`config.mk`:
```
export PLATFORM = asap7
export DESIGN_NAME = div_share_arbiter
export DESIGN_NICKNAME = d
export VERILOG_FILES = /design/src/rtl/div_share_arbiter_pkg.sv /design/src/rtl/div_share_arbiter_rr_arbiter2.sv /design/src/rtl/div_share_arbiter.sv
export SDC_FILE = /design/constraint.sdc
export NUM_CORES = 1
export LEC_CHECK = 0
export BUFFER_PORTS_ARGS = -buffer_cell BUFx2_ASAP7_75t_R
export CORE_ASPECT_RATIO = 1.4
export CORE_MARGIN = 0.75
export CORE_UTILIZATION = 55
export CORNER = BC
export DETAILED_ROUTE_END_ITERATION = 8
export PLACE_DENSITY = 0.91
export SLEW_MARGIN = 20
export SYNTH_ARGS = -nofsm -noshare
export SYNTH_HDL_FRONTEND = slang
export SYNTH_SLANG_ARGS = --single-unit
```
`constraint.sdc`:
```
# times in ps, capacitances in fF
create_clock -name clk -period 910 [get_ports clk]
set_input_delay 91 -clock clk [delete_from_list [all_inputs] [get_ports clk]]
set_output_delay 91 -clock clk [all_outputs]
set_load 0.5 [all_outputs]
```
`src/rtl/div_share_arbiter_pkg.sv`:
```
// Shared definitions for the two-requester divider-sharing arbiter:
// FSM encoding, defaults and the divide-by-zero quotient fill.
package div_share_arbiter_pkg;

    typedef enum logic [1:0] {
        StIdle    = 2'd0,
        StLoad    = 2'd1,
        StRun     = 2'd2,
        StCapture = 2'd3
    } state_e;

    localparam int unsigned DefaultWidth   = 32;
    localparam int unsigned DefaultTimeout = 1023;

    // Divide-by-zero returns an all-ones quotient; replicated to WIDTH at the use site.
    localparam logic DzQuotientBit = 1'b1;

endpackage

```
`src/rtl/div_share_arbiter_rr_arbiter2.sv`:
```
// Combinational two-way round-robin pick: on contention the requester that
// was not served last wins.
module rr_arbiter2 (
    input  logic req0_i,
    input  logic req1_i,
    input  logic last_grant_i,
    output logic valid_o,
    output logic grant_o
);

    always_comb begin
        valid_o = req0_i | req1_i;
        if (req0_i && req1_i) begin
            grant_o = ~last_grant_i;
        end else begin
            grant_o = req1_i;
        end
    end

endmodule

```
`src/rtl/div_share_arbiter.sv`:
```
// Shares one sequential divider between two requesters: round-robin grant,
// operand load, Run/Ready handshake, divide-by-zero bypass and a Run watchdog.
module div_share_arbiter
    import div_share_arbiter_pkg::*;
#(
    parameter int unsigned WIDTH   = DefaultWidth,
    parameter int unsigned TIMEOUT = DefaultTimeout,
    parameter int unsigned CNT_W   = 10
) (
    input  logic             clk,
    input  logic             Reset,
    input  logic             req0,
    input  logic             req1,
    input  logic [WIDTH-1:0] dividend0,
    input  logic [WIDTH-1:0] dividend1,
    input  logic [WIDTH-1:0] divisor0,
    input  logic [WIDTH-1:0] divisor1,
    output logic             done0,
    output logic             done1,
    output logic [WIDTH-1:0] Quotient,
    output logic [WIDTH-1:0] Remainder,
    output logic             dz,
    output logic             tmo,
    output logic             div_Reset,
    output logic             div_Run,
    output logic [WIDTH-1:0] div_Dividend,
    output logic [WIDTH-1:0] div_Divisor,
    input  logic             div_Ready,
    input  logic [WIDTH-1:0] div_Quotient,
    input  logic [WIDTH-1:0] div_Remainder
);

    state_e           state_q, state_d;
    logic             grant_q, grant_d;
    logic             last_grant_q, last_grant_d;
    logic [WIDTH-1:0] dvd_q, dvd_d;
    logic [WIDTH-1:0] dvs_q, dvs_d;
    logic [CNT_W-1:0] cnt_q, cnt_d;
    logic [WIDTH-1:0] quotient_q, quotient_d;
    logic [WIDTH-1:0] remainder_q, remainder_d;
    logic             dz_q, dz_d;
    logic             tmo_q, tmo_d;
    logic             done0_q, done0_d;
    logic             done1_q, done1_d;

    logic             arb_valid;
    logic             arb_grant;
    logic [WIDTH-1:0] sel_dividend;
    logic [WIDTH-1:0] sel_divisor;

    rr_arbiter2 u_rr_arbiter2 (
        .req0_i       (req0),
        .req1_i       (req1),
        .last_grant_i (last_grant_q),
        .valid_o      (arb_valid),
        .grant_o      (arb_grant)
    );

    assign sel_dividend = arb_grant ? dividend1 : dividend0;
    assign sel_divisor  = arb_grant ? divisor1  : divisor0;

    always_comb begin
        state_d      = state_q;
        grant_d      = grant_q;
        last_grant_d = last_grant_q;
        dvd_d        = dvd_q;
        dvs_d        = dvs_q;
        cnt_d        = cnt_q;
        quotient_d   = quotient_q;
        remainder_d  = remainder_q;
        dz_d         = dz_q;
        tmo_d        = tmo_q;
        done0_d      = 1'b0;
        done1_d      = 1'b0;

        unique case (state_q)
            StIdle: begin
                // Flags stay up through the done cycle, then drop here.
                dz_d  = 1'b0;
                tmo_d = 1'b0;
                if (arb_valid) begin
                    grant_d = arb_grant;
                    dvd_d   = sel_dividend;
                    dvs_d   = sel_divisor;
                    if (sel_divisor == '0) begin
                        quotient_d  = {WIDTH{DzQuotientBit}};
                        remainder_d = sel_dividend;
                        dz_d        = 1'b1;
                        state_d     = StCapture;
                    end else begin
                        state_d = StLoad;
                    end
                end
            end
            StLoad: begin
                cnt_d   = '0;
                state_d = StRun;
            end
            StRun: begin
                cnt_d = cnt_q + CNT_W'(1);
                if (div_Ready) begin
                    quotient_d  = div_Quotient;
                    remainder_d = div_Remainder;
                    dz_d        = 1'b0;
                    tmo_d       = 1'b0;
                    state_d     = StCapture;
                end else if (cnt_q == CNT_W'(TIMEOUT - 1)) begin
                    // This is the TIMEOUT-th Run cycle without Ready.
                    quotient_d  = '0;
                    remainder_d = '0;
                    tmo_d       = 1'b1;
                    state_d     = StCapture;
                end
            end
            StCapture: begin
                done0_d      = ~grant_q & req0;
                done1_d      = grant_q & req1;
                last_grant_d = grant_q;
                state_d      = StIdle;
            end
            default: state_d = StIdle;
        endcase
    end

    always_ff @(posedge clk or posedge Reset) begin
        if (Reset) begin
            state_q      <= StIdle;
            grant_q      <= 1'b0;
            last_grant_q <= 1'b1;
            dvd_q        <= '0;
            dvs_q        <= '0;
            cnt_q        <= '0;
            quotient_q   <= '0;
            remainder_q  <= '0;
            dz_q         <= 1'b0;
            tmo_q        <= 1'b0;
            done0_q      <= 1'b0;
            done1_q      <= 1'b0;
        end else begin
            state_q      <= state_d;
            grant_q      <= grant_d;
            last_grant_q <= last_grant_d;
            dvd_q        <= dvd_d;
            dvs_q        <= dvs_d;
            cnt_q        <= cnt_d;
            quotient_q   <= quotient_d;
            remainder_q  <= remainder_d;
            dz_q         <= dz_d;
            tmo_q        <= tmo_d;
            done0_q      <= done0_d;
            done1_q      <= done1_d;
        end
    end

    always_comb begin
        done0        = done0_q;
        done1        = done1_q;
        Quotient     = quotient_q;
        Remainder    = remainder_q;
        dz           = dz_q;
        tmo          = tmo_q;
        div_Reset    = (state_q == StLoad);
        div_Run      = (state_q == StRun);
        div_Dividend = (state_q != StIdle) ? dvd_q : '0;
        div_Divisor  = (state_q != StIdle) ? dvs_q : '0;
    end

endmodule

```
==> results of run 1 <==
## worst max path at each step
stage / end
2_1_floorplan: last_grant_q$_DFFE_PP1P_
3_3_place_gp: Remainder[31]$_DFFE_PP0P_
3_5_place_dp: Remainder[31]$_DFFE_PP0P_
4_1_cts: Remainder[13]$_DFFE_PP0P_
5_1_grt: Remainder[31]$_DFFE_PP0P_
6_report: Remainder[0]$_DFFE_PP0P_
## layer usage
metal	track usage (%)	part of all wire (%)	vias up
M1	-	-	3666
M2	28.1	30	5234
M3	28.0	50	892
M4	5.89	15	186
M5	4.49	4.9	0
M6	0	0	0
M7	0	0	-
## sequential cells by signal, indices dropped and copies added (netlist names)
| signal | count |
|---|---|
| done0 | 1 |
| state_q | 2 |
| Quotient | 32 |
| cnt_q | 10 |
| last_grant_q | 1 |
| grant_q | 1 |
| dz | 1 |
| Remainder | 32 |
| tmo | 1 |
| dvd_q | 32 |
| done1 | 1 |
| dvs_q | 32 |
## cells in the final DEF (no fill, tap or decap), drive strengths merged, types with 36 or more instances in the layout
cell type / synthesis / layout
AND2: 37 / 37
AND3: 41 / 41
AO21: 77 / 77
BUF: 66 / 364
DFFASRHQN: 146 / 146
INV: 124 / 131
NAND2: 69 / 69
NOR2: 69 / 69
OA21: 67 / 67
OA211: 36 / 36
TIEHI: 1 / 146
## metrics by stage
stage          setup slack [ps]  power, uW  area, sq um
2_1_floorplan               440       1110          128
3_3_place_gp                383       1300          151
3_5_place_dp                377       1310          151
4_1_cts                     384       1560          157
5_1_grt                     420       1620          158
6_report                    429       1570          158
## power groups by stage
stage	combinational [uW]	sequential (uW)	clock, uW
2_1_floorplan	606	506	0
3_3_place_gp	783	519	0
3_5_place_dp	794	521	0
4_1_cts	796	516	246
5_1_grt	844	522	254
6_report	806	516	245
## kinds of logic (layout without fill, tap and decap cells)
family	after synthesis	after routing	synth area share [%]
flip-flops	146	146	45.4
buffers and inverters	190	495	9.10
AND/OR/NAND/NOR	254	254	18.6
other	1	146	0.0358
AO/OA/AOI/OAI	284	284	26.8
XOR/XNOR	1	1	0.131
## worst max-delay path: stages, from the launching register on
cell and delay, ps:
DFFASRHQNx1 51, OAI21x1 77, BUFx3 73, OR3x1 23
AOI22x1 12, AO21x1 19, BUFx3 42, NAND2x2 91
AOI22x1 19
## area by class of cell
class                           instances  area, sq um  share of cell area (%)
Clock inverter                          7        0.525                   0.333
Inverter                              124         5.53                    3.51
Timing Repair Buffer                  339         25.6                    16.3
Multi-Input combinational cell        539         55.6                    35.3
Tap cell                              130         3.79                    2.40
Clock buffer                           25         4.83                    3.06
Sequential cell                       146         55.3                    35.1
Tie cell                              146         6.39                    4.05
==> flow_metrics.py, run 1 <==
metrics = {
    "timing": {
        "drv_slew": 0,
        "grt_setup_unrepaired": "no",
        "max-slew-margin-rel_pct": 33.4,
        "fin_setup_tns_ps": 0,
        "hold_violations": 0,
        "setup_viol": 0,
        "worst_pin_slew_ps": 213,
        "skew_ps": 3.19,
        "fin_crit_ps": 481,
        "min_period_over_period_pct": 52.9,
        "max_clock_freq_mhz": 2080,
        "hold_slack_ps": 36.1,
    },
    "worst_setup_path": {
        "worstPathRequired_ps": 960,
        "cp-startpoint": "last_grant_q$_DFFE_PP1P_",
        "cp_max_fo": 70,
        "reg2reg_slack_ps": 429,
        "r2r_end": "Remainder[0]$_DFFE_PP0P_",
        "cp-end-kind": "flip-flop",
        "r2r-start": "last_grant_q$_DFFE_PP1P_",
        "r2r_cells": 8,
        "startpoint_type": "flip-flop",
        "cp.arrival_ps": 531,
        "crit_type": "flip-flop to flip-flop",
    },
    "yosys": {
        "synth_area_leaders": "DFFASRHQNx1, OA21x2, AO21x1",
        "postSynthCellCount": 876,
        "syn_area_per_cell_sq_um": 0.139,
        "yosys-top-cells-count": "DFFASRHQNx1, INVx1, AO21x1",
        "async_reset_ff_share_pct": 100,
        "yosysUniqueCellTypes": 30,
        "synthMostInstantiatedCell": "DFFASRHQNx1",
        "ys.flop_type": "DFFASRHQNx1",
        "syn_area_sq_um": 122,
        "synth_seq_cells": 146,
        "yosysWarningCount": 1,
        "synth_seq_area_share_pct": 45.4,
        "synth_top_area_share_pct": 45.4,
        "synth_top_area_cell": "DFFASRHQNx1",
    },
    "clock_tree": {
        "cts.path.max_buffers": 2,
        "cts_tree": "done",
        "postCtsHoldBufs": 0,
        "htree_num_levels": 4,
        "cts_root_buffer": "BUFx4",
        "post-cts-setup-buffers": 0,
        "cts_buffers": 17,
        "cts_resized": 0,
        "cts_sinks": 146,
        "clk_pin_slew_worst_paths_ps": 12,
        "clock_latency_ps": 62,
    },
    "cells_and_area": {
        "stdcell_count": 1456,
        "syn_to_final_growth_pct": 29.2,
        "nets": 1510,
        "num_antenna_cells": 0,
        "final_util_pct": 71.4,
        "drive_gt1_share_pct": 39.4,
        "fill_cells": 1168,
    },
    "floorplan": {
        "dieArea_sq_um": 269,
        "start_util_pct": 55.3,
        "fp.coreArea_sq_um": 221,
        "num_rows": 65,
        "fp.dieH_microns": 19.1,
        "die_w_microns": 14.1,
        "boundaryPins": 331,
    },
    "pwr": {
        "power_frac_clock_pct": 15.6,
        "seq_power_share_pct": 32.9,
        "powerDensity_nw_per_um2": 9940,
        "combPwrFrac_pct": 51.5,
        "p_int_uw": 980,
        "ir_worst_vdd_uv": 2480,
        "power_switching_uw": 586,
        "switching_share_pct": 37.4,
        "p_leak_uw": 0.0762,
    },
    "place": {
        "gp_congestion": 0.618,
        "place_inst": 1420,
        "port_buffers": 330,
        "place_hpwl_microns": 2250,
    },
    "routing": {
        "dr.first_iter.drc_count": 270,
        "via_count": 9978,
        "m2_length_microns": 902,
        "ant_nets": 0,
        "viasPerCell": 6.85,
        "first_pass_iters": 4,
        "wl_m3_microns": 1490,
        "dr_wl_m4_microns": 442,
        "wl_microns": 2980,
        "drc_errors": 0,
        "wl_per_cell_microns": 2.05,
    },
    "global_route": {
        "grt.total_usage_pct": 13.5,
        "grt_pass1_wl_microns": 4680,
        "grt_max_degree": 96,
        "first_global_vias": 9587,
        "overflow": 0,
    },
    "min_path": {
        "hp-class": "input port to asynchronous set/reset pin",
    },
    "status": {
        "status": "finished, final reports clean",
    },
    "job": {
        "drv_cap": 0,
    },
}
Power figures use the tool's default switching activity.
==> inputs of run 2 (changes only) <==
--- a/config.mk
+++ b/config.mk
@@ -5,13 +5,14 @@
 export SDC_FILE = /design/constraint.sdc
 export NUM_CORES = 1
 export LEC_CHECK = 0
+export ABC_AREA = 1
 export BUFFER_PORTS_ARGS = -buffer_cell BUFx2_ASAP7_75t_R
 export CORE_ASPECT_RATIO = 1.4
 export CORE_MARGIN = 0.75
 export CORE_UTILIZATION = 55
 export CORNER = BC
 export DETAILED_ROUTE_END_ITERATION = 8
-export PLACE_DENSITY = 0.91
+export PLACE_DENSITY = 0.88
 export SLEW_MARGIN = 20
 export SYNTH_ARGS = -nofsm -noshare
 export SYNTH_HDL_FRONTEND = slang
==> constraint.sdc (replaced) <==
# times in ps, capacitances in fF
create_clock -name clk -period 490 [get_ports clk]
set_input_delay 49 -clock clk [delete_from_list [all_inputs] [get_ports clk]]
set_output_delay 49 -clock clk [all_outputs]
set_load 0.5 [all_outputs]
==> run 2 against run 1 <==
- worst hold slack worse by 32 ps
- via count is 14% higher
- clock skew is 0.70 ps higher
- design area is 21% higher
- sequential power is 69% higher
- sequential share of layout area is 6.2 points lower
- critical endpoint is now Quotient[2]$_DFFE_PP0P_
- largest power group unchanged
==> flow_metrics.py, run 2 <==
metrics = {
    "timing": {
        "hold_violations": 0,
        "worst_pin_slew_ps": 210,
        "skew_ps": 3.89,
        "fin_crit_ps": 378,
        "grt_setup_unrepaired": "no",
        "drv_slew": 0,
        "min_period_over_period_pct": 77.1,
        "setup_viol": 0,
        "max-slew-margin-rel_pct": 34.4,
        "max_clock_freq_mhz": 2650,
        "fin_setup_tns_ps": 0,
    },
    "cells_and_area": {
        "num_antenna_cells": 0,
        "design_area_sq_um": 191,
        "final_common_cell": "BUFx2",
        "drive_gt1_share_pct": 34.3,
        "regArea_sq_um": 55.3,
        "multi_input_area_sq_um": 87.9,
        "nets": 1780,
        "fill_cells": 1448,
        "layout_common_cells": "BUFx2, NOR2x1, AO21x1",
        "syn_to_final_growth_pct": 20.8,
    },
    "place": {
        "place_hpwl_microns": 2730,
        "gp_congestion": 0.570,
        "dpl_cell_area_sq_um": 185,
        "port_buffers": 330,
    },
    "clock_tree": {
        "cts_buffers": 17,
        "clk_pin_slew_worst_paths_ps": 11,
        "cts_resized": 0,
        "clock_latency_ps": 63,
        "cts_sinks": 146,
        "postCtsHoldBufs": 0,
        "htree_num_levels": 4,
        "cts_tree": "done",
        "cts.path.max_buffers": 2,
        "post-cts-setup-buffers": 0,
        "cts_root_buffer": "BUFx4",
    },
    "floorplan": {
        "num_rows": 74,
        "dieArea_sq_um": 342,
        "fp.coreArea_sq_um": 286,
        "fp.dieH_microns": 21.6,
        "die_w_microns": 15.8,
        "start_util_pct": 55.4,
        "boundaryPins": 331,
    },
    "worst_setup_path": {
        "worstPathRequired_ps": 537,
        "cp-end-kind": "flip-flop",
        "cp.arrival_ps": 425,
        "r2r-start": "last_grant_q$_DFFE_PP1P_",
        "crit_type": "flip-flop to flip-flop",
        "r2r_cells": 11,
        "startpoint_type": "flip-flop",
        "reg2reg_slack_ps": 112,
        "r2r_end": "Quotient[2]$_DFFE_PP0P_",
        "cp-endpoint": "Quotient[2]$_DFFE_PP0P_",
        "cp-startpoint": "last_grant_q$_DFFE_PP1P_",
        "cp_max_fo": 50,
    },
    "yosys": {
        "postSynthCellCount": 1150,
        "yosys-top-cells-count": "NOR2x1, AO21x1, DFFASRHQNx1",
        "synth_area_leaders": "DFFASRHQNx1, NOR2x1, AO21x1",
        "async_reset_ff_share_pct": 100,
        "synth_seq_cells": 146,
        "synth_top_area_cell": "DFFASRHQNx1",
        "synth_seq_area_share_pct": 34.9,
        "yosysWarningCount": 1,
        "yosysUniqueCellTypes": 32,
        "ys.flop_type": "DFFASRHQNx1",
        "synth_top_area_share_pct": 34.9,
        "synthMostInstantiatedCell": "NOR2x1",
        "syn_area_sq_um": 158,
        "syn_area_per_cell_sq_um": 0.138,
    },
    "routing": {
        "viasPerCell": 6.54,
        "wl_microns": 3510,
        "drc_errors": 0,
        "dr.first_iter.drc_count": 192,
        "via_count": 11400,
        "first_pass_iters": 5,
        "ant_nets": 0,
        "wl_per_cell_microns": 2.02,
    },
    "global_route": {
        "grt_max_degree": 132,
        "overflow": 0,
        "grt_pass1_wl_microns": 5510,
        "first_global_vias": 11000,
        "grt.total_usage_pct": 12.7,
    },
    "pwr": {
        "powerDensity_nw_per_um2": 18000,
        "ir_worst_vdd_uv": 5700,
        "p_leak_uw": 0.101,
    },
    "status": {
        "status": "finished, final reports clean",
    },
    "min_path": {
        "hp-class": "input port to flip-flop",
    },
    "job": {
        "drv_cap": 0,
    },
}
==> run 2: worst min path at each step <==
stage / startpoint / to / slack, ps / cells past startpoint
2_1_floorplan: cnt_q[5]$_DFFE_PP0P_ / cnt_q[5]$_DFFE_PP0P_ / 44 / 1
3_3_place_gp: Quotient[28]$_DFFE_PP0P_ / Quotient[28]$_DFFE_PP0P_ / 45 / 3
3_5_place_dp: Quotient[30]$_DFFE_PP0P_ / Quotient[30]$_DFFE_PP0P_ / 46 / 3
4_1_cts: req0 / done0$_DFF_PP0_ / 2 / 2
5_1_grt: req0 / done0$_DFF_PP0_ / 0.1 / 2
6_report: req0 / done0$_DFF_PP0_ / 4 / 2
==> run 2: worst max-delay path, stage by stage (launching register included) <==
cell and delay (ps):
DFFASRHQNx1 50, OAI21x1 42, BUFx6f 31, NOR2x2 26, OAI22x1 15, NOR2x1 12
NAND2x1 12, NOR2x1 12, AOI21x1 13, BUFx6f 24, OAI21x1 21, NAND2x2 13
==> run 2: area by class of cell <==
cell class	count	area share [%]
clock buffers	22	2.28
clock inverters	7	0.305
inverters	114	2.66
multi-input cells	804	45.9
flip-flops and latches	146	28.9
well taps	148	2.25
tie cells	146	3.34
repair buffers	354	14.3
==> run 2: routing by layer <==
metal / global-route usage (%) / up-vias / routed length, microns
M1: - / 4321 / -
M2: 26.7 / 6094 / 1100
M3: 27.7 / 785 / 1840
M4: 4.26 / 192 / 420
M5: 3.41 / 0 / 144
M6: 0 / 0 / 0
M7: 0 / - / 0
==> run 2: per-stage QoR <==
stage / hold WS, ps / util (%) / power, uW / std cells / setup slack [ps]
final: 3.93 / 66.9 / 3440 / 1741 / 112
after global routing: 0.131 / 66.9 / 3560 / 1741 / 109
after detailed placement: 45.8 / 64.9 / 3010 / 1709 / 127
after global placement: 45.2 / 64.9 / 2980 / 1709 / 132
after CTS: 1.51 / 66.6 / 3440 / 1738 / 141
after floorplan: 44.0 / - / 2690 / 1295 / 61.6
==> run 2: cell families (layout without fill, tap and decap cells) <==
group	after synthesis	in the layout	synth area share, %
DFF	146	146	34.9
xor gates and xnor gates	2	2	0.202
other	1	146	0.0276
and+or+nand+nor	547	547	39.3
AOI/OAI and AO/OA	255	255	15.9
buffers and inverters	199	497	9.65
==> run 2: report_power, final <==
group	switching [uW]	internal (uW)	total, uW
logic	1260	879	2130
clock network	179	255	434
registers	134	740	873
==> inputs of run 3 (changes only) <==
--- a/config.mk
+++ b/config.mk
@@ -9,10 +9,10 @@
 export BUFFER_PORTS_ARGS = -buffer_cell BUFx2_ASAP7_75t_R
 export CORE_ASPECT_RATIO = 1.4
 export CORE_MARGIN = 0.75
-export CORE_UTILIZATION = 55
+export CORE_UTILIZATION = 50
 export CORNER = BC
 export DETAILED_ROUTE_END_ITERATION = 8
-export PLACE_DENSITY = 0.88
+export PLACE_DENSITY = 0.85
 export SLEW_MARGIN = 20
 export SYNTH_ARGS = -nofsm -noshare
 export SYNTH_HDL_FRONTEND = slang
==> constraint.sdc (replaced) <==
# times in ps, capacitances in fF
create_clock -name clk -period 320 [get_ports clk]
set_input_delay 32 -clock clk [delete_from_list [all_inputs] [get_ports clk]]
set_output_delay 32 -clock clk [all_outputs]
set_load 0.5 [all_outputs]
==> run 3 against run 2 <==
- clock skew shrank 0.10 ps
- critical path depth grew 3
- final cell count grew 6.7%
- first-iteration DRC count grew 38%
- power grew 56%
- worst setup slack lost 99 ps
- register-to-register slack lost 99 ps
==> flow_metrics.py, run 3 (same netlist as run 2, synthesis figures left out) <==
metrics = {
    "clock_tree": {
        "post-cts-setup-buffers": 0,
        "cts.path.max_buffers": 2,
        "cts_resized": 0,
        "cts_sinks": 146,
        "cts_tree": "done",
        "htree_num_levels": 4,
        "clk_pin_slew_worst_paths_ps": 14,
        "cts_buffers": 17,
        "clock_latency_ps": 63,
        "cts_root_buffer": "BUFx4",
    },
    "cells_and_area": {
        "drive_gt1_share_pct": 38.6,
        "stdcell_count": 1857,
        "num_antenna_cells": 0,
        "nets": 1887,
        "final_util_pct": 64.0,
        "final_common_cell": "BUFx2",
        "design_area_sq_um": 200,
        "syn_to_final_growth_pct": 26.2,
        "layout_common_cells": "BUFx2, NOR2x1, AO21x1",
    },
    "floorplan": {
        "die_w_microns": 16.5,
        "dieArea_sq_um": 373,
        "fp.dieH_microns": 22.6,
        "boundaryPins": 331,
        "fp.coreArea_sq_um": 312,
        "start_util_pct": 50.8,
        "num_rows": 77,
    },
    "timing": {
        "drv_slew": 0,
        "worst_pin_slew_ps": 154,
        "max-slew-margin-rel_pct": 51.8,
        "grt_setup_unrepaired": "no",
        "skew_ps": 3.79,
        "fin_setup_tns_ps": 0,
        "max_clock_freq_mhz": 3260,
        "fin_crit_ps": 307,
        "min_period_over_period_pct": 95.8,
        "hold_violations": 0,
        "setup_viol": 0,
    },
    "worst_setup_path": {
        "r2r_cells": 14,
        "cp-end-kind": "flip-flop",
        "startpoint_type": "flip-flop",
        "crit_type": "flip-flop to flip-flop",
        "cp_max_fo": 29,
        "reg2reg_slack_ps": 13,
        "r2r-start": "last_grant_q$_DFFE_PP1P_",
        "worstPathRequired_ps": 368,
        "r2r_end": "Quotient[19]$_DFFE_PP0P_",
        "cp.arrival_ps": 354,
    },
    "job": {
        "drv_cap": 0,
    },
    "routing": {
        "dr_wl_m4_microns": 414,
        "ant_nets": 0,
        "viasPerCell": 6.41,
        "dr.max_layer_used": "M5",
        "wl_microns": 3680,
        "m2_length_microns": 1220,
        "via_count": 11900,
        "dr.first_iter.drc_count": 264,
        "drc_errors": 0,
        "wl_m3_microns": 1860,
        "wl_per_cell_microns": 1.98,
        "first_pass_iters": 4,
    },
    "place": {
        "port_buffers": 330,
        "dpl_cell_area_sq_um": 188,
        "gp_congestion": 0.583,
        "place_hpwl_microns": 2820,
        "place_inst": 1737,
    },
    "min_path": {
        "hp-class": "input port to flip-flop",
        "whs_path_depth": 4,
        "hold_end": "dvs_q[11]$_DFFE_PP0P_",
        "min_from": "divisor1[11]",
    },
    "global_route": {
        "first_global_vias": 11400,
        "overflow": 0,
        "grt_max_degree": 66,
        "grt_pass1_wl_microns": 5770,
        "grt.total_usage_pct": 12.0,
    },
    "pwr": {
        "powerDensity_nw_per_um2": 26900,
        "p_int_uw": 2940,
        "switching_share_pct": 45.3,
        "p_leak_uw": 0.106,
        "power_frac_clock_pct": 13.0,
        "seq_power_share_pct": 24.9,
        "ir_worst_vdd_uv": 10500,
        "power_switching_uw": 2430,
        "combPwrFrac_pct": 62.1,
    },
    "status": {
        "status": "finished, final reports clean",
    },
}
[run 3: cell count changes in the layout (fill, tap and decap cells not counted)]
cell,delta
BUFx16f,-3
INVx5,+2
INVx4,+2
BUFx2,+89
BUFx8,-1
BUFx3,+17
INVx3,-2
BUFx12,+1
BUFx24,+1
BUFx6f,+4
[run 3: stage by stage]
stage                     hold WS, ps  power [uW]  worst slack [ps]
after floorplan                  31.9        4120              71.0
after global placement           45.3        4610              23.2
after detailed placement         45.8        4640              21.1
after CTS                      0.0505        5380              17.0
after global routing            0.142        5560              1.33
final                            2.09        5370              13.5
[run 3: final cells by class]
cell class,count,area (sq um)
fillers,1494,112
repair buffers,461,35.3
inverters,114,5.09
multi-input cells,804,87.9
clock buffers,23,4.49
well taps,154,4.49
tie cells,146,6.39
flip-flops and latches,146,55.3
clock inverters,9,0.816
[run 3: how the worst max path moves through the flow]
| stage | startpoint | to | slack, ps | cells past startpoint |
|---|---|---|---|---|
| after floorplan | last_grant_q$_DFFE_PP1P_ | Quotient[0]$_DFFE_PP0P_ | 71 | 15 |
| after global placement | req0 | Quotient[27]$_DFFE_PP0P_ | 23 | 15 |
| after detailed placement | req0 | Quotient[24]$_DFFE_PP0P_ | 21 | 15 |
| after CTS | last_grant_q$_DFFE_PP1P_ | Quotient[19]$_DFFE_PP0P_ | 17 | 13 |
| after global routing | last_grant_q$_DFFE_PP1P_ | Remainder[24]$_DFFE_PP0P_ | 1 | 11 |
| final | last_grant_q$_DFFE_PP1P_ | Quotient[19]$_DFFE_PP0P_ | 13 | 14 |
[run 3: power by group through the flow]
stage | logic, uW | clock network [uW] | registers [uW]
2_1_floorplan | 2790 | 0 | 1320
3_3_place_gp | 3260 | 0 | 1340
3_5_place_dp | 3300 | 0 | 1350
4_1_cts | 3340 | 704 | 1340
5_1_grt | 3480 | 726 | 1350
6_report | 3330 | 700 | 1340
[run 3: layer usage]
| metal | GRT usage (%) | up-vias |
|---|---|---|
| M1 | - | 4541 |
| M2 | 25.6 | 6252 |
| M3 | 25.2 | 922 |
| M4 | 3.74 | 180 |
| M5 | 4.01 | 0 |
| M6 | 0 | 0 |
| M7 | 0 | - |
[run 3: worst max-delay path, cell delays in order, from the launching register on]
cell	delay [ps]
DFFASRHQNx1	50
INVx1	12
AOI21x1	16
BUFx6f	21
NOR2x1	22
NOR2x1	15
NOR2x1	11
NAND2x1	8
NOR2x1	12
NAND2x1	9
OAI21x1	16
BUFx3	22
BUFx3	31
NAND3x2	11
NAND2x2	9
[run 3: timing repair]
| action | in CTS | in global routing |
|---|---|---|
| endpoints found under the setup margin | 0 | 10 |
| hold endpoints to repair | 97 | 7 |
| hold buffers | 83 | 5 |
